`src/rtl/seg7_pkg.sv`:
```
// Shared 7-segment constants, timer state encoding and BCD decoder.
package seg7_pkg;

  localparam logic [7:0] SEG_0     = 8'hFC;
  localparam logic [7:0] SEG_1     = 8'h60;
  localparam logic [7:0] SEG_2     = 8'hDA;
  localparam logic [7:0] SEG_3     = 8'hF2;
  localparam logic [7:0] SEG_4     = 8'h66;
  localparam logic [7:0] SEG_5     = 8'hB6;
  localparam logic [7:0] SEG_6     = 8'hBE;
  localparam logic [7:0] SEG_7     = 8'hE0;
  localparam logic [7:0] SEG_8     = 8'hFE;
  localparam logic [7:0] SEG_9     = 8'hF6;
  // dp only: a visible marker should an impossible digit ever appear
  localparam logic [7:0] SEG_BLANK = 8'h01;

  typedef enum logic [1:0] {IDLE, RUN, PAUSE} sw_state_t;

  function automatic logic [7:0] bcd_to_seg(input logic [3:0] d);
    case (d)
      4'd0:    bcd_to_seg = SEG_0;
      4'd1:    bcd_to_seg = SEG_1;
      4'd2:    bcd_to_seg = SEG_2;
      4'd3:    bcd_to_seg = SEG_3;
      4'd4:    bcd_to_seg = SEG_4;
      4'd5:    bcd_to_seg = SEG_5;
      4'd6:    bcd_to_seg = SEG_6;
      4'd7:    bcd_to_seg = SEG_7;
      4'd8:    bcd_to_seg = SEG_8;
      4'd9:    bcd_to_seg = SEG_9;
      default: bcd_to_seg = SEG_BLANK;
    endcase
  endfunction

endpackage

```
`src/rtl/stopwatch_up_if.sv`:
```
// Button pulses in, status flags and multiplexed 7-segment bus out.
interface stopwatch_up_if;
  logic       start;
  logic       stop;
  logic       clear;
  logic       running;
  logic       overflow;
  logic [3:0] seg_en;
  logic [7:0] seg_out;

  modport master (output start, stop, clear,
                  input  running, overflow, seg_en, seg_out);
  modport slave  (input  start, stop, clear,
                  output running, overflow, seg_en, seg_out);
endinterface

```
`src/rtl/seg7_scan4.sv`:
```
// Four-digit 7-segment scanner; enable and segments share one register stage.
module seg7_scan4
  import seg7_pkg::*;
#(
  parameter int SCAN_DIV = 100_000
) (
  input  logic            clk,
  input  logic            rst,
  input  logic [3:0][3:0] i_digits,
  input  logic [3:0]      i_dp,
  output logic [3:0]      o_seg_en,
  output logic [7:0]      o_seg_out
);

  localparam int SW = (SCAN_DIV > 1) ? $clog2(SCAN_DIV) : 1;
  localparam logic [SW-1:0] SCAN_LAST = SW'(SCAN_DIV - 1);

  logic [SW-1:0] r_scan;
  logic [1:0]    r_idx;
  logic [3:0]    r_seg_en;
  logic [7:0]    r_seg_out;

  always_ff @(posedge clk or posedge rst) begin
    if (rst) begin
      r_scan    <= '0;
      r_idx     <= '0;
      r_seg_en  <= 4'b0001;
      r_seg_out <= SEG_0;
    end else begin
      if (r_scan == SCAN_LAST) begin
        r_scan <= '0;
        r_idx  <= r_idx + 2'd1;
      end else begin
        r_scan <= r_scan + SW'(1);
      end
      r_seg_en  <= 4'b0001 << r_idx;
      r_seg_out <= bcd_to_seg(i_digits[r_idx]) | {7'b0, i_dp[r_idx]};
    end
  end

  assign o_seg_en  = r_seg_en;
  assign o_seg_out = r_seg_out;

endmodule

```
`src/rtl/stopwatch_up.sv`:
```
// MM:SS count-up stopwatch with sticky rollover flag and scanned 7-seg display.
module stopwatch_up
  import seg7_pkg::*;
#(
  parameter int TICK_DIV = 100_000_000,
  parameter int SCAN_DIV = 100_000
) (
  input  logic           clk,
  input  logic           rst,
  stopwatch_up_if.slave  sw
);

  localparam int PW = (TICK_DIV > 1) ? $clog2(TICK_DIV) : 1;
  localparam logic [PW-1:0] PRE_LAST = PW'(TICK_DIV - 1);

  sw_state_t       r_state;
  logic [PW-1:0]   r_presc;
  logic [3:0][3:0] r_d;       // {min_tens, min_ones, sec_tens, sec_ones}
  logic            r_ovf;
  logic            r_running;
  logic            w_tick;

  assign w_tick = (r_state == RUN) && (r_presc == PRE_LAST);

  always_ff @(posedge clk or posedge rst) begin
    if (rst) begin
      r_state   <= IDLE;
      r_presc   <= '0;
      r_d       <= '0;
      r_ovf     <= 1'b0;
      r_running <= 1'b0;
    end else if (sw.clear) begin
      // clear beats a coincident wrap tick, so overflow stays low
      r_state   <= IDLE;
      r_presc   <= '0;
      r_d       <= '0;
      r_ovf     <= 1'b0;
      r_running <= 1'b0;
    end else begin
      if (r_state == RUN)
        r_presc <= w_tick ? '0 : r_presc + PW'(1);

      if (w_tick) begin
        if (r_d[0] == 4'd9) begin
          r_d[0] <= 4'd0;
          if (r_d[1] == 4'd5) begin
            r_d[1] <= 4'd0;
            if (r_d[2] == 4'd9) begin
              r_d[2] <= 4'd0;
              if (r_d[3] == 4'd5) begin
                r_d[3] <= 4'd0;
                r_ovf  <= 1'b1;
              end else begin
                r_d[3] <= r_d[3] + 4'd1;
              end
            end else begin
              r_d[2] <= r_d[2] + 4'd1;
            end
          end else begin
            r_d[1] <= r_d[1] + 4'd1;
          end
        end else begin
          r_d[0] <= r_d[0] + 4'd1;
        end
      end

      case (r_state)
        RUN: if (sw.stop) begin
          r_state   <= PAUSE;
          r_running <= 1'b0;
        end
        IDLE, PAUSE: if (sw.start && !sw.stop) begin
          r_state   <= RUN;
          r_running <= 1'b1;
        end
        default: begin
          r_state   <= IDLE;
          r_running <= 1'b0;
        end
      endcase
    end
  end

  seg7_scan4 #(.SCAN_DIV(SCAN_DIV)) u_scan (
    .clk       (clk),
    .rst       (rst),
    .i_digits  (r_d),
    .i_dp      (4'b0100),
    .o_seg_en  (sw.seg_en),
    .o_seg_out (sw.seg_out)
  );

  assign sw.running  = r_running;
  assign sw.overflow = r_ovf;

endmodule

```
`src/flat_wrapper.sv`:
```
// flat-port wrapper written by rule: the top's interface ports become plain ports
module stopwatch_up_flat import seg7_pkg::*;
#(
  parameter int TICK_DIV = 100_000_000,
  parameter int SCAN_DIV = 100_000
)
  (clk, rst, sw_start, sw_stop, sw_clear, sw_running, sw_overflow, sw_seg_en, sw_seg_out);
  stopwatch_up_if sw_i ();
  input  logic clk;
  input  logic rst;
  input wire logic [$bits(sw_i.start)-1:0] sw_start;
  input wire logic [$bits(sw_i.stop)-1:0] sw_stop;
  input wire logic [$bits(sw_i.clear)-1:0] sw_clear;
  output wire logic [$bits(sw_i.running)-1:0] sw_running;
  output wire logic [$bits(sw_i.overflow)-1:0] sw_overflow;
  output wire logic [$bits(sw_i.seg_en)-1:0] sw_seg_en;
  output wire logic [$bits(sw_i.seg_out)-1:0] sw_seg_out;
  assign sw_i.start = sw_start;
  assign sw_i.stop = sw_stop;
  assign sw_i.clear = sw_clear;
  assign sw_running = sw_i.running;
  assign sw_overflow = sw_i.overflow;
  assign sw_seg_en = sw_i.seg_en;
  assign sw_seg_out = sw_i.seg_out;
  stopwatch_up #(.TICK_DIV(TICK_DIV), .SCAN_DIV(SCAN_DIV)) u_core (.clk(clk), .rst(rst), .sw(sw_i));
endmodule
```
`config.mk`:
```
export PLATFORM = asap7
export DESIGN_NAME = stopwatch_up_flat
export DESIGN_NICKNAME = d
export VERILOG_FILES = /design/src/rtl/seg7_pkg.sv /design/src/rtl/stopwatch_up_if.sv /design/src/rtl/seg7_scan4.sv /design/src/rtl/stopwatch_up.sv /design/src/flat_wrapper.sv
export SDC_FILE = /design/constraint.sdc
export NUM_CORES = 1
export LEC_CHECK = 0
export BUFFER_PORTS_ARGS = -buffer_cell BUFx3_ASAP7_75t_R
export CORE_MARGIN = 2.5
export CORE_UTILIZATION = 62
export CORNER = WC
export DETAILED_ROUTE_END_ITERATION = 10
export GPL_ROUTABILITY_DRIVEN = 0
export PLACE_DENSITY = 0.88
export SYNTH_ARGS = -nofsm -noshare
export SYNTH_HDL_FRONTEND = slang
export SYNTH_SLANG_ARGS = --single-unit
export TNS_END_PERCENT = 100
```
`constraint.sdc`:
```
# times in ps, capacitances in fF
create_clock -name clk -period 780 [get_ports clk]
set_input_delay 117 -clock clk [delete_from_list [all_inputs] [get_ports clk]]
set_output_delay 117 -clock clk [all_outputs]
set_load 0.5 [all_outputs]
```
`asap7_excerpts/config.mk`:
```
# Excerpt of asap7/config.mk
# The design's config.mk overrides what is set with ?=.
export DONT_USE_CELLS          = *x1p*_ASAP7* *xp*_ASAP7*
export DONT_USE_CELLS          += SDF* ICG*
export IO_PLACER_H             ?= M4
export IO_PLACER_V             ?= M5
export PLACE_DENSITY ?= 0.60
export MIN_ROUTING_LAYER       ?= M2
export MIN_CLK_ROUTING_LAYER   ?= M4
export MAX_ROUTING_LAYER       ?= M7
```
`asap7_excerpts/tech.lef`:
```
# Excerpt of asap7/lef/asap7_tech_1x_201209.lef
LAYER M1
  TYPE ROUTING ;
  DIRECTION VERTICAL ;
  PITCH 0.036 ;
  WIDTH 0.018 ;
END M1
LAYER M2
  TYPE ROUTING ;
  DIRECTION HORIZONTAL ;
  WIDTH 0.018 ;
  PITCH 0.045 0.036 ;
END M2
LAYER M3
  TYPE ROUTING ;
  DIRECTION VERTICAL ;
  PITCH 0.036 ;
  WIDTH 0.018 ;
END M3
LAYER M4
  TYPE ROUTING ;
  DIRECTION HORIZONTAL ;
  PITCH 0.048 ;
  WIDTH 0.024 ;
END M4
LAYER M5
  TYPE ROUTING ;
  DIRECTION VERTICAL ;
  PITCH 0.048 ;
  WIDTH 0.024 ;
END M5
LAYER M6
  TYPE ROUTING ;
  DIRECTION HORIZONTAL ;
  PITCH 0.064 ;
  WIDTH 0.032 ;
END M6
LAYER M7
  TYPE ROUTING ;
  DIRECTION VERTICAL ;
  PITCH 0.064 ;
  WIDTH 0.032 ;
  TYPE ROUTING ;
  DIRECTION VERTICAL ;
END M7
# Excerpt of asap7/lef/asap7sc7p5t_28_R_1x_220121a.lef
SITE asap7sc7p5t
  CLASS CORE ;
  SIZE 0.054 BY 0.270 ;
END asap7sc7p5t
```
`asap7_excerpts/setRC.tcl`:
```
# Excerpt of asap7/setRC.tcl
# Resistance in kohm and capacitance in fF, per um of wire. Final timing uses extracted values instead.
set_layer_rc -layer M2 -resistance 4.62311E-02 -capacitance 1.84542E-01
set_layer_rc -layer M3 -resistance 3.63251E-02 -capacitance 1.53955E-01
set_layer_rc -layer M4 -resistance 2.03083E-02 -capacitance 1.89434E-01
set_layer_rc -layer M5 -resistance 1.93005E-02 -capacitance 1.71593E-01
set_layer_rc -layer M6 -resistance 1.18619E-02 -capacitance 1.76146E-01
set_layer_rc -layer M7 -resistance 1.25311E-02 -capacitance 1.47030E-01
set_wire_rc -signal -resistance 3.23151E-02 -capacitance 1.73323E-01
set_wire_rc -clock -resistance 5.13971E-02 -capacitance 1.44549E-01
```
`asap7_excerpts/cells.lib`:
```
/* Parts of the Liberty data used for synthesis and timing (excerpt, values as in the source).
   Cells: for some kinds of gate, the type with the most total area after synthesis of run 1. It
   also covers part of the worst setup path after layout of run 1. Delay tables are given for some
   arcs of that path. The other tables are samples, cut to their first index points. Units and
   nominal conditions, the same in each file, are given once. Everything else is left out. */
/* asap7/lib/NLDM/asap7sc7p5t_SEQ_RVT_SS_nldm_220123.lib */
library (asap7sc7p5t_SEQ_RVT_SS_nldm_220123) {
  delay_model : table_lookup;
  capacitive_load_unit (1,ff);
  leakage_power_unit : "1pW";
  time_unit : "1ps";
  voltage_unit : "1V";
  nom_temperature : 100;
  nom_voltage : 0.63;
  operating_conditions (PVT_0P63V_100C) {
    process : 1;
    temperature : 100;
    voltage : 0.63;
  }
  lu_table_template (delay_template_7x7) {
    variable_1 : input_net_transition;
    variable_2 : total_output_net_capacitance;
  }
  power_lut_template (passive_power_template_7x1) {
    variable_1 : input_transition_time;
  }
  cell (DFFASRHQNx1_ASAP7_75t_R) {
    area : 0.37908;
    leakage_power () {
      value : 4004.39;
    }
    pin (QN) {
      direction : output;
      function : "IQN";
      max_capacitance : 46.08;
      timing () {
        related_pin : "CLK";
        timing_sense : non_unate;
        timing_type : rising_edge;
        cell_fall (delay_template_7x7) {
          index_1 ("5, 10, 20, 40, 80, 160, 320");
          index_2 ("0.72, 1.44, 2.88, 5.76, 11.52, 23.04, 46.08");
          values ( \
            "80.3453, 89.6984, 103.894, 124.444, 157.11, 215.258, 327.35", \
            "82.1774, 91.5516, 105.75, 126.286, 158.988, 217.08, 329.112", \
            "85.879, 95.2297, 109.433, 129.978, 162.66, 220.817, 332.963", \
            "92.7843, 102.134, 116.347, 136.878, 169.595, 227.733, 339.94", \
            "103.8, 113.186, 127.4, 147.952, 180.674, 238.76, 350.848", \
            "119.48, 128.851, 143.06, 163.615, 196.357, 254.443, 366.515", \
            "141.763, 151.05, 165.217, 185.76, 218.484, 276.574, 388.898" \
          );
        }
      }
    }
    pin (CLK) {
      direction : input;
      capacitance : 0.433982;
      rise_capacitance : 0.433982;
      fall_capacitance : 0.433396;
      internal_power () {
        when : "(!D * !RESETN * !SETN * !QN)";
        rise_power (passive_power_template_7x1) {
          index_1 ("5, 10");
          values ( \
            "0.212268, 0.210696" \
          );
        }
      }
    }
    pin (D) {
      direction : input;
      capacitance : 0.527811;
      rise_capacitance : 0.527811;
      fall_capacitance : 0.521693;
    }
    pin (RESETN) {
      direction : input;
      capacitance : 0.704025;
      rise_capacitance : 0.704025;
      fall_capacitance : 0.701066;
    }
    pin (SETN) {
      direction : input;
      capacitance : 1.02641;
      rise_capacitance : 1.02641;
      fall_capacitance : 1.0259;
    }
    ff (IQN,IQNN) {
      clear : "!SETN";
      clocked_on : "CLK";
      next_state : "!D";
      preset : "!RESETN";
    }
  }
}
/* asap7/lib/NLDM/asap7sc7p5t_SIMPLE_RVT_SS_nldm_211120.lib.gz */
library (asap7sc7p5t_SIMPLE_RVT_SS_nldm_211120) {
  lu_table_template (delay_template_7x7_x1) {
    variable_1 : input_net_transition;
    variable_2 : total_output_net_capacitance;
  }
  cell (AND2x2_ASAP7_75t_R) {
    area : 0.08748;
    leakage_power () {
      value : 2258.46;
    }
    pin (Y) {
      direction : output;
      function : "(A * B)";
      max_capacitance : 92.16;
    }
    pin (A) {
      direction : input;
      capacitance : 0.447496;
      rise_capacitance : 0.447496;
      fall_capacitance : 0.437154;
    }
    pin (B) {
      direction : input;
      capacitance : 0.490388;
      rise_capacitance : 0.489888;
      fall_capacitance : 0.490388;
    }
  }
  cell (AND2x4_ASAP7_75t_R) {
    area : 0.1458;
    pin (Y) {
      direction : output;
      function : "(A * B)";
      max_capacitance : 184.32;
      timing () {
        related_pin : "B";
        timing_sense : positive_unate;
        timing_type : combinational;
        cell_rise (delay_template_7x7_x1) {
          index_1 ("5, 10, 20, 40, 80, 160, 320");
          index_2 ("2.88, 5.76, 11.52, 23.04, 46.08, 92.16, 184.32");
          values ( \
            "26.8267, 32.4582, 42.4142, 61.3211, 98.4375, 172.419, 320.212", \
            "28.371, 33.9928, 43.9533, 62.8167, 99.9406, 173.908, 321.657", \
            "31.7077, 37.3114, 47.2811, 66.1384, 103.271, 177.245, 324.986", \
            "37.8685, 43.4613, 53.421, 72.3077, 109.435, 183.454, 331.225", \
            "46.6679, 52.425, 62.5623, 81.5753, 118.725, 192.673, 340.453", \
            "58.7975, 64.7971, 75.0238, 94.0764, 131.304, 205.325, 353.032", \
            "74.5627, 81.2622, 91.7229, 110.684, 147.715, 221.954, 369.944" \
          );
        }
      }
    }
    pin (A) {
      direction : input;
      capacitance : 0.952813;
      rise_capacitance : 0.952813;
      fall_capacitance : 0.933266;
    }
    pin (B) {
      direction : input;
      capacitance : 0.914873;
      rise_capacitance : 0.914334;
      fall_capacitance : 0.914873;
    }
  }
  cell (OR3x1_ASAP7_75t_R) {
    area : 0.08748;
    leakage_power () {
      value : 1201.74;
    }
    pin (Y) {
      direction : output;
      function : "(A) + (B) + (C)";
      max_capacitance : 46.08;
    }
    pin (A) {
      direction : input;
      capacitance : 0.549179;
      rise_capacitance : 0.549179;
      fall_capacitance : 0.548439;
    }
    pin (B) {
      direction : input;
      capacitance : 0.510903;
      rise_capacitance : 0.504309;
      fall_capacitance : 0.510903;
    }
    pin (C) {
      direction : input;
      capacitance : 0.511424;
      rise_capacitance : 0.50249;
      fall_capacitance : 0.511424;
    }
  }
  cell (OR4x1_ASAP7_75t_R) {
    area : 0.10206;
    pin (Y) {
      direction : output;
      function : "(A) + (B) + (C) + (D)";
      max_capacitance : 46.08;
      timing () {
        related_pin : "D";
        timing_sense : positive_unate;
        timing_type : combinational;
        cell_fall (delay_template_7x7_x1) {
          index_1 ("5, 10, 20, 40, 80, 160, 320");
          index_2 ("0.72, 1.44, 2.88, 5.76, 11.52, 23.04, 46.08");
          values ( \
            "56.8821, 63.1783, 73.3117, 90.016, 119.582, 175.923, 287.422", \
            "57.9101, 64.2198, 74.318, 91.0416, 120.609, 176.954, 288.462", \
            "59.705, 66.0229, 76.118, 92.8381, 122.403, 178.752, 290.258", \
            "62.8918, 69.2171, 79.3043, 96.0238, 125.631, 181.93, 293.455", \
            "68.3739, 74.7798, 84.9038, 101.72, 131.353, 187.615, 299.114", \
            "75.2236, 81.9544, 92.5313, 109.861, 140.027, 196.596, 308.073", \
            "85.4376, 92.6479, 103.887, 121.816, 152.666, 209.758, 321.758" \
          );
        }
      }
    }
    pin (A) {
      direction : input;
      capacitance : 0.553988;
      rise_capacitance : 0.553988;
      fall_capacitance : 0.55117;
    }
    pin (B) {
      direction : input;
      capacitance : 0.50988;
      rise_capacitance : 0.503481;
      fall_capacitance : 0.50988;
    }
    pin (C) {
      direction : input;
      capacitance : 0.505853;
      rise_capacitance : 0.497947;
      fall_capacitance : 0.505853;
    }
    pin (D) {
      direction : input;
      capacitance : 0.524946;
      rise_capacitance : 0.515291;
      fall_capacitance : 0.524946;
    }
  }
  cell (XOR2x2_ASAP7_75t_R) {
    area : 0.16038;
    leakage_power () {
      value : 3291.53;
    }
    pin (Y) {
      direction : output;
      function : "(A * !B) + (!A * B)";
      max_capacitance : 92.16;
    }
    pin (A) {
      direction : input;
      capacitance : 0.847255;
      rise_capacitance : 0.783507;
      fall_capacitance : 0.847255;
    }
    pin (B) {
      direction : input;
      capacitance : 0.901156;
      rise_capacitance : 0.901156;
      fall_capacitance : 0.893152;
    }
  }
}
```
The excerpt's cells in the synthesized netlist of run 1.
Instances and area: DFFASRHQNx1 (count 77, area of all instances 29.189 um2); OR3x1 (count 33, area of all instances 2.887 um2); XOR2x2 (count 17, area of all instances 2.726 um2); AND2x2 (count 31, area of all instances 2.712 um2); OR4x1 (count 21, area of all instances 2.143 um2); AND2x4 (count 1, area of all instances 0.146 um2); types not in the excerpt (26) (count 243, area of all instances 21.928 um2); all cells (count 423, area of all instances 61.732 um2).

Slew, load and delay along the final worst setup path of run 1. Loads are pin plus wire capacitance. Wire resistance can move a delay away from a plain table lookup.

Path type: register to register. Launch clock arrival: 98.8 ps.

Arc by arc: DFFASRHQNx1 (pins CLK->QN, edges rise->fall, input wire delay 0.0 ps, input transition 58.6 ps, fanout 7, output load 5.19 fF, cell delay 137.7 ps); OR4x1 (pins A->Y, edges fall->fall, input wire delay 0.4 ps, input transition 84.8 ps, fanout 2, output load 1.33 fF, cell delay 73.6 ps); OR5x2 (pins E->Y, edges fall->fall, input wire delay 0.1 ps, input transition 30.1 ps, fanout 7, output load 4.22 fF, cell delay 105.1 ps); OR5x2 (pins E->Y, edges fall->fall, input wire delay 0.6 ps, input transition 50.2 ps, fanout 5, output load 3.87 fF, cell delay 106.5 ps); OR4x1 (pins D->Y, edges fall->fall, input wire delay 0.5 ps, input transition 47.4 ps, fanout 2, output load 1.80 fF, cell delay 72.7 ps); XOR2x2 (pins B->Y, edges fall->rise, input wire delay 0.2 ps, input transition 35.4 ps, fanout 1, output load 1.00 fF, cell delay 56.6 ps); AND2x4 (pins B->Y, edges rise->rise, input wire delay 0.1 ps, input transition 17.2 ps, fanout 1, output load 0.62 fF, cell delay 26.4 ps).

Data arrival time: 679.3 ps. Data required time: 852.8 ps. Slack: 173.5 ps.

==> results of run 1 <==
==> through the flow <==
stage | hold WS [ps] | cell area [µm²] | cells | util (%) | setup WS, ps
5_1_grt | 9.426 | 68.99 | 588 | 71.44 | 166.7
2_1_floorplan | 79.04 | 65.06 | 499 | - | 175.9
4_1_cts | 16.20 | 68.99 | 588 | 71.44 | 178.0
3_5_place_dp | 83.73 | 67.56 | 573 | 69.96 | 189.7
3_3_place_gp | 82.36 | 67.56 | 573 | 69.96 | 197.6
6_report | 18.08 | 68.99 | 588 | 71.44 | 173.5
==> power groups by stage <==
stage,Combinational (mW),Sequential (mW),Clock (mW)
6_report,0.0121,0.0582,0.0527
5_1_grt,0.0130,0.0584,0.0559
4_1_cts,0.0121,0.0582,0.0530
3_5_place_dp,0.0120,0.0601,0
3_3_place_gp,0.0118,0.0601,0
2_1_floorplan,0.0112,0.0595,0
==> area by class of cell <==
| class | instances | area [µm²] |
|---|---|---|
| tie cells | 77 | 3.368 |
| multi-input cells | 274 | 28.82 |
| clock buffers | 11 | 1.064 |
| repair buffers | 20 | 1.735 |
| well taps | 72 | 2.100 |
| inverters | 53 | 2.347 |
| fillers | 467 | 27.59 |
| flip-flops and latches | 77 | 29.19 |
| clock inverters | 4 | 0.3645 |
==> worst paths after layout <==
check,to,depth (start not counted),start
min,u_core.r_state[0],2,sw_stop
max reg2reg,u_core.r_presc[23],6,u_core.r_presc[6]
min reg2reg,u_core.u_scan.r_scan[16],1,u_core.u_scan.r_scan[16]
min in group asynchronous,u_core.u_scan.r_scan[0],2,rst
max,u_core.r_presc[23],6,u_core.r_presc[6]
max in group asynchronous,u_core.r_d[5],3,rst
==> logic make-up (layout without fill, tap and decap cells) <==
family / after synthesis / count (layout) / share of synthesized area (%)
buf+inv: 71 / 88 / 5.952
other cells: 1 / 77 / 0.07085
compound gates: 66 / 66 / 11.74
flops: 77 / 77 / 47.28
simple gates: 176 / 176 / 26.62
xor+xnor: 32 / 32 / 8.337
==> cell usage after synthesis (6+ instances only) <==
| master | number |
|---|---|
| XOR2x2 | 17 |
| OA21x2 | 7 |
| OAI21x1 | 16 |
| AND2x2 | 31 |
| AOI21x1 | 9 |
| OR4x1 | 21 |
| XNOR2x2 | 14 |
| NOR2x1 | 18 |
| OA211x2 | 11 |
| OR3x1 | 33 |
| OR5x1 | 6 |
| AO21x1 | 18 |
| OR2x2 | 10 |
| INVx1 | 53 |
| DFFASRHQNx1 | 77 |
| BUFx2 | 15 |
| NAND2x1 | 21 |
| AND3x1 | 19 |
==> flip-flops by register name, summed over array words and instances, names as in the netlist <==
signal and flops:
u_core.r_d 16, u_core.sw.overflow 1, u_core.u_scan.r_idx 2, u_core.u_scan.o_seg_en 4
u_core.u_scan.r_scan 17, u_core.r_state 2, u_core.r_presc 27, u_core.u_scan.o_seg_out 8
==> routing by layer <==
metal  share of wire, %  vias to the layer above
M1                    -                     1531
M2                   38                     2260
M3                   51                      231
M4                  8.9                       24
M5                  1.6                        0
M6                    0                        0
M7                    0                        -
==> worst max-delay path, delay by kind of cell (launching register included) <==
kind | cells | cell delay (ps)
xor+xnor | 1 | 57
simple gates | 5 | 384
flops | 1 | 138
==> impl_metrics.env, run 1 <==
export IMPL_critPathMaxFanout=7
export IMPL_p_leak_nw=740.9
export IMPL_yosysWarnings=1
export IMPL_wl_um=978
export IMPL_worstPathCellList="OR4x1 > OR5x2 > OR5x2 > OR4x1 > XOR2x2 > AND2x4"
export IMPL_dr_first_iter_drc_count=82
export IMPL_finalSetupViolCount=0
export IMPL_p_per_area_nw_per_um2=1784
export IMPL_critPathRequiredTime_ps=853
export IMPL_busiest_layer="M2"
export IMPL_crit_path_end_kind="flop"
export IMPL_power_frac_comb_pct=9.9
export IMPL_fin_tns_setup_ps=0
export IMPL_crit_slowest_cell="DFFASRHQNx1"
export IMPL_async_reset_ff_share_pct=100.0
export IMPL_seq_power_share_pct=47.3
export IMPL_critical_path_max_stage_delay_ps=138
export IMPL_ios=19
export IMPL_grtUsagem2_pct=12.25
export IMPL_route_m4_wl_um=87
export IMPL_netlist_area_um2=61.73
export IMPL_fp_dieH_um=14.98
export IMPL_synthFlopType="DFFASRHQNx1"
export IMPL_postCtsSetupBuffers=0
export IMPL_cts_sinks=77
export IMPL_worstSetupPathType="reg -> reg"
export IMPL_cts_made_buffers=9
export IMPL_grt_pass1_vias=3617
export IMPL_maxSlewViolCount=0
export IMPL_wire_per_inst_um=1.663
export IMPL_clkPwrFrac_pct=42.8
export IMPL_synth_area_leaders="DFFASRHQNx1 47%, OR3x1 4.7%, XOR2x2 4.4%"
export IMPL_wl_m2_um=373
export IMPL_insertion_delay_ps=102
export IMPL_ctsResizeCount=0
export IMPL_timing_fmax_mhz=1649
export IMPL_cts_root_buf="BUFx2"
export IMPL_p_sw_mw=0.04306
export IMPL_die_x_um=14.98
export IMPL_tightest_slew_ps=260.3
export IMPL_netSwitchingFraction_pct=34.98
export IMPL_routed_via_density=6.881
export IMPL_syn_inst=423
export IMPL_ant_nets=0
export IMPL_start_kind="flop"
export IMPL_grt_max_degree=45
export IMPL_core_area_um2=96.58
export IMPL_period_share_pct=77.76
export IMPL_p_int_mw=0.07930
export IMPL_diodes=0
export IMPL_die_area_um2=224.3
export IMPL_port_buffers=18
export IMPL_yosysTopAreaCellShare_pct=47.28
export IMPL_syn_avg_cell_area_um2=0.1459
export IMPL_cts_tree="done"
export IMPL_finalPower_mw=0.1231
export IMPL_drive_gt1_share_pct=25.97
export IMPL_route_m3_wl_um=500
export IMPL_hold_violations=0
export IMPL_hold_class="in -> reg"
export IMPL_maxCapViolCount=0
export IMPL_cts_max_path_buffers=2
export IMPL_cts_hold_buf=0
export IMPL_ir_drop_mv=0.7489
export IMPL_layout_common_cells="77 x DFFASRHQNx1, 77 x TIEHIx1, 52 x INVx1"
export IMPL_syn_to_final_growth_pct=11.76
export IMPL_start_util_pct=63.92
export IMPL_arrival_ps=679
export IMPL_rrSetupSlack_ps=173
export IMPL_m3_usage_pct=10.78
export IMPL_first_pass_iters=4
export IMPL_yosysSeqAreaShare_pct=47.28
export IMPL_grtUsagem4_pct=1.526
export IMPL_vias=4046
export IMPL_rows=36
export IMPL_dpl_hpwl_um=719.2
export IMPL_status="complete, no violations"
export IMPL_ys_ff_latch=77
export IMPL_slew_headroom_pct=18.66
export IMPL_drc=0
export IMPL_fin_worst_skew_ps=10.82
export IMPL_htreeDepth=3
export IMPL_yosysUniqueCellTypes=32
export IMPL_fin_nets=517
export IMPL_grtUsageTotal_pct=5.349
export IMPL_post_route_min_period_ps=606.5
export IMPL_grt_ovfl_total=0
export IMPL_grt_pass1_wl_mm=1.650
export IMPL_path_clk_slew_ps=59
export IMPL_yosysTopAreaCell="DFFASRHQNx1"
export IMPL_rsz0062_at_grt="false"
Note: power is estimated with default switching activity, not from simulation.
==> inputs of run 2 (changes only) <==
- CORE_UTILIZATION: 62 -> 56
- PLACE_DENSITY: 0.88 -> 0.84
- clock period: 780 -> 550 ps (I/O delays scaled with it)
==> impl_metrics.env, run 2 (synthesis gave the netlist of run 1 again) <==
export IMPL_netSwitchingFraction_pct=35.71
export IMPL_post_route_min_period_ps=545.8
export IMPL_drc=0
export IMPL_first_pass_iters=3
export IMPL_grt_pass1_vias=3820
export IMPL_cts_root_buf="BUFx2"
export IMPL_finalNonFillerCells=627
export IMPL_layout_common_cells="77 x DFFASRHQNx1, 77 x TIEHIx1, 52 x INVx1"
export IMPL_p_int_mw=0.1086
export IMPL_htreeDepth=3
export IMPL_vias=4128
export IMPL_top_register="u_core.r_presc"
export IMPL_hold_violations=0
export IMPL_critPathRequiredTime_ps=621
export IMPL_fin_nets=551
export IMPL_crit_path_end_kind="flop"
export IMPL_ios=19
export IMPL_grt_pass1_wl_mm=1.687
export IMPL_p_leak_nw=790.0
export IMPL_holdWs_ps=16.08
export IMPL_maxCapViolCount=0
export IMPL_slew_headroom_pct=37.01
export IMPL_grt_ovfl_total=0
export IMPL_start_kind="flop"
export IMPL_dp_cells=605
export IMPL_wl_mm=1.029
export IMPL_die_area_um2=240.2
export IMPL_drive_gt1_share_pct=30.67
export IMPL_finalSetupViolCount=0
export IMPL_ir_drop_mv=1.819
export IMPL_status="complete, no violations"
export IMPL_timing_fmax_mhz=1832
export IMPL_startpoint="u_core.r_presc[2]"
export IMPL_path_clk_slew_ps=63
export IMPL_dr_first_iter_drc_count=112
export IMPL_hold_class="in -> async"
export IMPL_fin_worst_skew_ps=11.35
export IMPL_cts_made_buffers=9
export IMPL_fillers=507
export IMPL_insertion_delay_ps=102
export IMPL_ant_nets=0
export IMPL_rrSetupSlack_ps=4
export IMPL_rows=38
export IMPL_worstSetupPathType="reg -> reg"
export IMPL_largest_reg_flops=27
export IMPL_period_share_pct=99.24
export IMPL_cts_max_path_buffers=2
export IMPL_arrival_ps=617
export IMPL_wire_per_inst_um=1.641
export IMPL_syn_to_final_growth_pct=15.87
export IMPL_diodes=0
export IMPL_critPathMaxFanout=4
export IMPL_grtUsageTotal_pct=5.168
export IMPL_cts_tree="done"
export IMPL_dpl_hpwl_um=787.1
export IMPL_grt_max_degree=44
export IMPL_power_frac_comb_pct=10.5
export IMPL_rr_startpoint="u_core.r_presc[2]"
export IMPL_p_per_area_nw_per_um2=2379
export IMPL_seq_power_share_pct=48.5
export IMPL_port_buffers=18
export IMPL_cts_sinks=77
export IMPL_maxSlewViolCount=0
export IMPL_fp_dieH_um=15.50
export IMPL_p_sw_mw=0.06077
export IMPL_die_x_um=15.50
export IMPL_core_area_um2=106.9
export IMPL_routed_via_density=6.584
export IMPL_clkPwrFrac_pct=41.0
export IMPL_start_util_pct=57.73
export IMPL_tightest_slew_ps=201.6
export IMPL_reg_largest_list="u_core.r_presc x27, u_core.u_scan.r_scan x17, u_core.r_d x16"
export IMPL_r2r_cells=7
export IMPL_r2r_end="u_core.r_presc[16]"
-- run 2: cell count changes in the layout (fill, tap and decap cells not counted), sizes merged --
cell,previous run,this run
INV,57,58
BUF,31,65
-- run 2: timing repair --
| item | 4_1_cts | 5_1_grt |
|---|---|---|
| setup buffers | 0 | 3 |
| hold buffers | 1 | 2 |
| resized for setup | 0 | 2 |
| hold endpoints to repair | 1 | 1 |
| endpoints found under the setup margin | 0 | 4 |
-- run 2: worst max-delay path: stages, from the launching register on --
cell and delay (ps):
DFFASRHQNx1 108, OR4x1 73, OR5x2 92, BUFx3 39, OR4x2 74, OR3x1 50
XOR2x2 51, AND2x2 28
-- run 2: power groups by stage --
stage,clock (mW),combinational (mW),sequential (mW)
finish,0.0697,0.0179,0.0825
global route,0.0748,0.0191,0.0828
CTS,0.0704,0.0175,0.0825
detailed placement,0,0.0174,0.0852
global placement,0,0.0171,0.0851
floorplan,0,0.0156,0.0843
-- run 2: how the worst max path moves through the flow --
stage          slack, ps  cells after the start                 end
2_1_floorplan        -18                      6  u_core.r_presc[23]
3_3_place_gp          15                      7  u_core.r_presc[16]
3_5_place_dp          12                      7  u_core.r_presc[16]
4_1_cts             0.09                      7  u_core.r_presc[16]
5_1_grt               -1                      6  u_core.r_presc[23]
6_report               4                      7  u_core.r_presc[16]
-- run 2: area by class of cell --
type / count / area [µm²] / share of cell area, %
clock buffer: 11 / 0.9331 / 1.305
tie: 77 / 3.368 / 4.709
clock inverter: 5 / 0.4082 / 0.5707
tap: 76 / 2.216 / 3.098
inverter: 53 / 2.347 / 3.282
multi-input combinational: 274 / 28.82 / 40.30
sequential: 77 / 29.19 / 40.81
timing repair buffer: 54 / 4.243 / 5.932
-- run 2: routing by layer --
layer / track usage, % / vias to the layer above / wire length [µm]
M3: 10.71 / 175 / 539
M2: 11.40 / 2335 / 390
M7: 0 / - / 0
M4: 1.579 / 18 / 80
M1: - / 1600 / -
M5: 1.328 / 0 / 17
M6: 0 / 0 / 0
-- run 2: stage by stage --
| stage | TNS [ps] | util, % | setup slack (ps) | power [mW] | cell area, µm² |
|---|---|---|---|---|---|
| 2_1_floorplan | -18.35 | - | -18.35 | 0.09993 | 65.07 |
| 3_3_place_gp | 0 | 65.20 | 14.84 | 0.1022 | 69.72 |
| 3_5_place_dp | 0 | 65.20 | 11.82 | 0.1026 | 69.72 |
| 4_1_cts | 0 | 66.53 | 0.08915 | 0.1704 | 71.14 |
| 5_1_grt | -2.043 | 66.89 | -1.240 | 0.1767 | 71.53 |
| 6_report | 0 | 66.89 | 4.187 | 0.1702 | 71.53 |
==> inputs of run 3 (changes only) <==
- PLACE_DENSITY: 0.84 -> unset
- PLACE_DENSITY_LB_ADDON: unset -> 0.2
==> impl_metrics.env, run 3 (synthesis gave the netlist of run 1 again) <==
export IMPL_start_util_pct=57.73
export IMPL_fp_dieH_um=15.50
export IMPL_final_area_um2=72.14
export IMPL_period_share_pct=98.67
export IMPL_dr_first_iter_drc_count=132
export IMPL_die_area_um2=240.2
export IMPL_r2r_cells=6
export IMPL_ios=19
export IMPL_finalNonFillerCells=632
export IMPL_hold_violations=0
export IMPL_crit_path_end_kind="flop"
export IMPL_drive_gt1_share_pct=31.29
export IMPL_path_clk_slew_ps=67
export IMPL_cp_num_buf_inv=0
export IMPL_cts_sinks=77
export IMPL_fin_nets=556
export IMPL_min_to="u_core.r_state[0]"
export IMPL_die_x_um=15.50
export IMPL_p_leak_nw=797.4
export IMPL_critical_path_top_delay_family="simple AND/OR/NAND/NOR gates"
export IMPL_largest_reg_flops=27
export IMPL_cts_root_buf="BUFx2"
export IMPL_fin_tns_setup_ps=0
export IMPL_grt_pass1_vias=3826
export IMPL_finalPower_mw=0.1725
export IMPL_dpl_cell_area_um2=69.81
export IMPL_holdWs_ps=26.62
export IMPL_crit_slowest_cell="DFFASRHQNx1"
export IMPL_rr_startpoint="u_core.r_presc[2]"
export IMPL_fin_worst_skew_ps=12.16
export IMPL_port_buffers=18
export IMPL_rows=38
export IMPL_post_route_min_period_ps=542.7
export IMPL_cts_tree="done"
export IMPL_hold_depth=4
export IMPL_top_register="u_core.r_presc"
export IMPL_dpl_hpwl_um=779.4
export IMPL_core_area_um2=106.9
export IMPL_slew_headroom_pct=36.21
export IMPL_p_per_area_nw_per_um2=2391
export IMPL_hold_class="in -> reg"
export IMPL_r2r_end="u_core.r_presc[23]"
export IMPL_worstSetupPathType="reg -> reg"
export IMPL_dp_cells=606
export IMPL_start_kind="flop"
export IMPL_wire_per_inst_um=1.661
export IMPL_drc=0
export IMPL_rrSetupSlack_ps=7
export IMPL_insertion_delay_ps=105
export IMPL_ir_drop_mv=1.406
export IMPL_critPathRequiredTime_ps=626
export IMPL_routed_via_density=6.630
export IMPL_finalSetupViolCount=0
export IMPL_grtUsageTotal_pct=5.324
export IMPL_reg_largest_list="u_core.r_presc x27, u_core.u_scan.r_scan x17, u_core.r_d x16"
export IMPL_timing_fmax_mhz=1843
export IMPL_maxSlewViolCount=0
export IMPL_status="complete, no violations"
export IMPL_grt_pass1_wl_mm=1.741
export IMPL_critical_path_max_stage_delay_ps=110
export IMPL_maxCapViolCount=0
export IMPL_critPathMaxFanout=3
export IMPL_worstPathCellList="OR4x1 > OR5x2 > OR5x2 > OR4x1 > XOR2x2 > AND2x4"
export IMPL_grt_ovfl_total=0
export IMPL_diodes=0
export IMPL_first_pass_iters=3
export IMPL_worstHoldStart="sw_stop"
export IMPL_ant_nets=0
export IMPL_layout_common_cells="77 x DFFASRHQNx1, 77 x TIEHIx1, 52 x INVx1"
export IMPL_grt_max_degree=43
export IMPL_tightest_slew_ps=204.1
export IMPL_syn_to_final_growth_pct=16.86
export IMPL_cts_max_path_buffers=2
export IMPL_arrival_ps=619
export IMPL_cts_made_buffers=9
export IMPL_vias=4190
export IMPL_htreeDepth=3
export IMPL_wl_mm=1.050
## run 3: worst max path at each step
stage,cells past startpoint,endpoint,startpoint
after floorplan,6,u_core.r_presc[23],u_core.r_presc[2]
after global placement,7,u_core.r_presc[16],u_core.r_presc[5]
after detailed placement,7,u_core.r_presc[16],u_core.r_presc[5]
after CTS,7,u_core.r_presc[16],u_core.r_presc[4]
after global routing,6,u_core.r_presc[23],u_core.r_presc[2]
final,6,u_core.r_presc[23],u_core.r_presc[2]
## run 3: tightest hold or removal path, cell delays in order
cell and delay, ps:
BUFx2 20, BUFx3 24, BUFx2 26, AOI211x1 13
## run 3: through the flow
step           setup slack, ps  utilization (%)
6_report                 7.339            67.47
5_1_grt                 -1.901            67.47
4_1_cts                  1.329            66.96
3_5_place_dp             10.56            65.29
3_3_place_gp             15.24            65.29
2_1_floorplan           -18.35                -
## run 3: cell type report
type,count,area [µm²]
Inverter,53,2.347
Tap cell,76,2.216
Clock inverter,7,0.9185
Tie cell,77,3.368
Timing Repair Buffer,59,4.622
Sequential cell,77,29.19
Fill cell,561,34.79
Clock buffer,9,0.6561
Multi-Input combinational cell,274,28.82
## run 3: where the power goes
part           switching (mW)  total (mW)  leakage, nW  internal (mW)
clock                  0.0517      0.0719         20.6         0.0201
combinational          0.0120      0.0181          623        0.00545
sequential            0.00309      0.0826          153         0.0793
total                  0.0668       0.173          797          0.105
## run 3: what timing repair did
| action | in CTS | in global routing |
|---|---|---|
| setup buffers | 1 | 5 |
| pin swaps | 0 | 2 |
| hold buffers | 2 | 2 |
| gates resized for setup | 0 | 2 |
| endpoints found under the hold margin | 1 | 3 |
| endpoints found under the setup margin | 2 | 4 |
## run 3: routing by layer
metal	GRT usage [%]	routed length (µm)
M4	1.112	73
M5	1.869	26
M7	0	0
M2	11.54	396
M6	0	0
M3	11.23	554
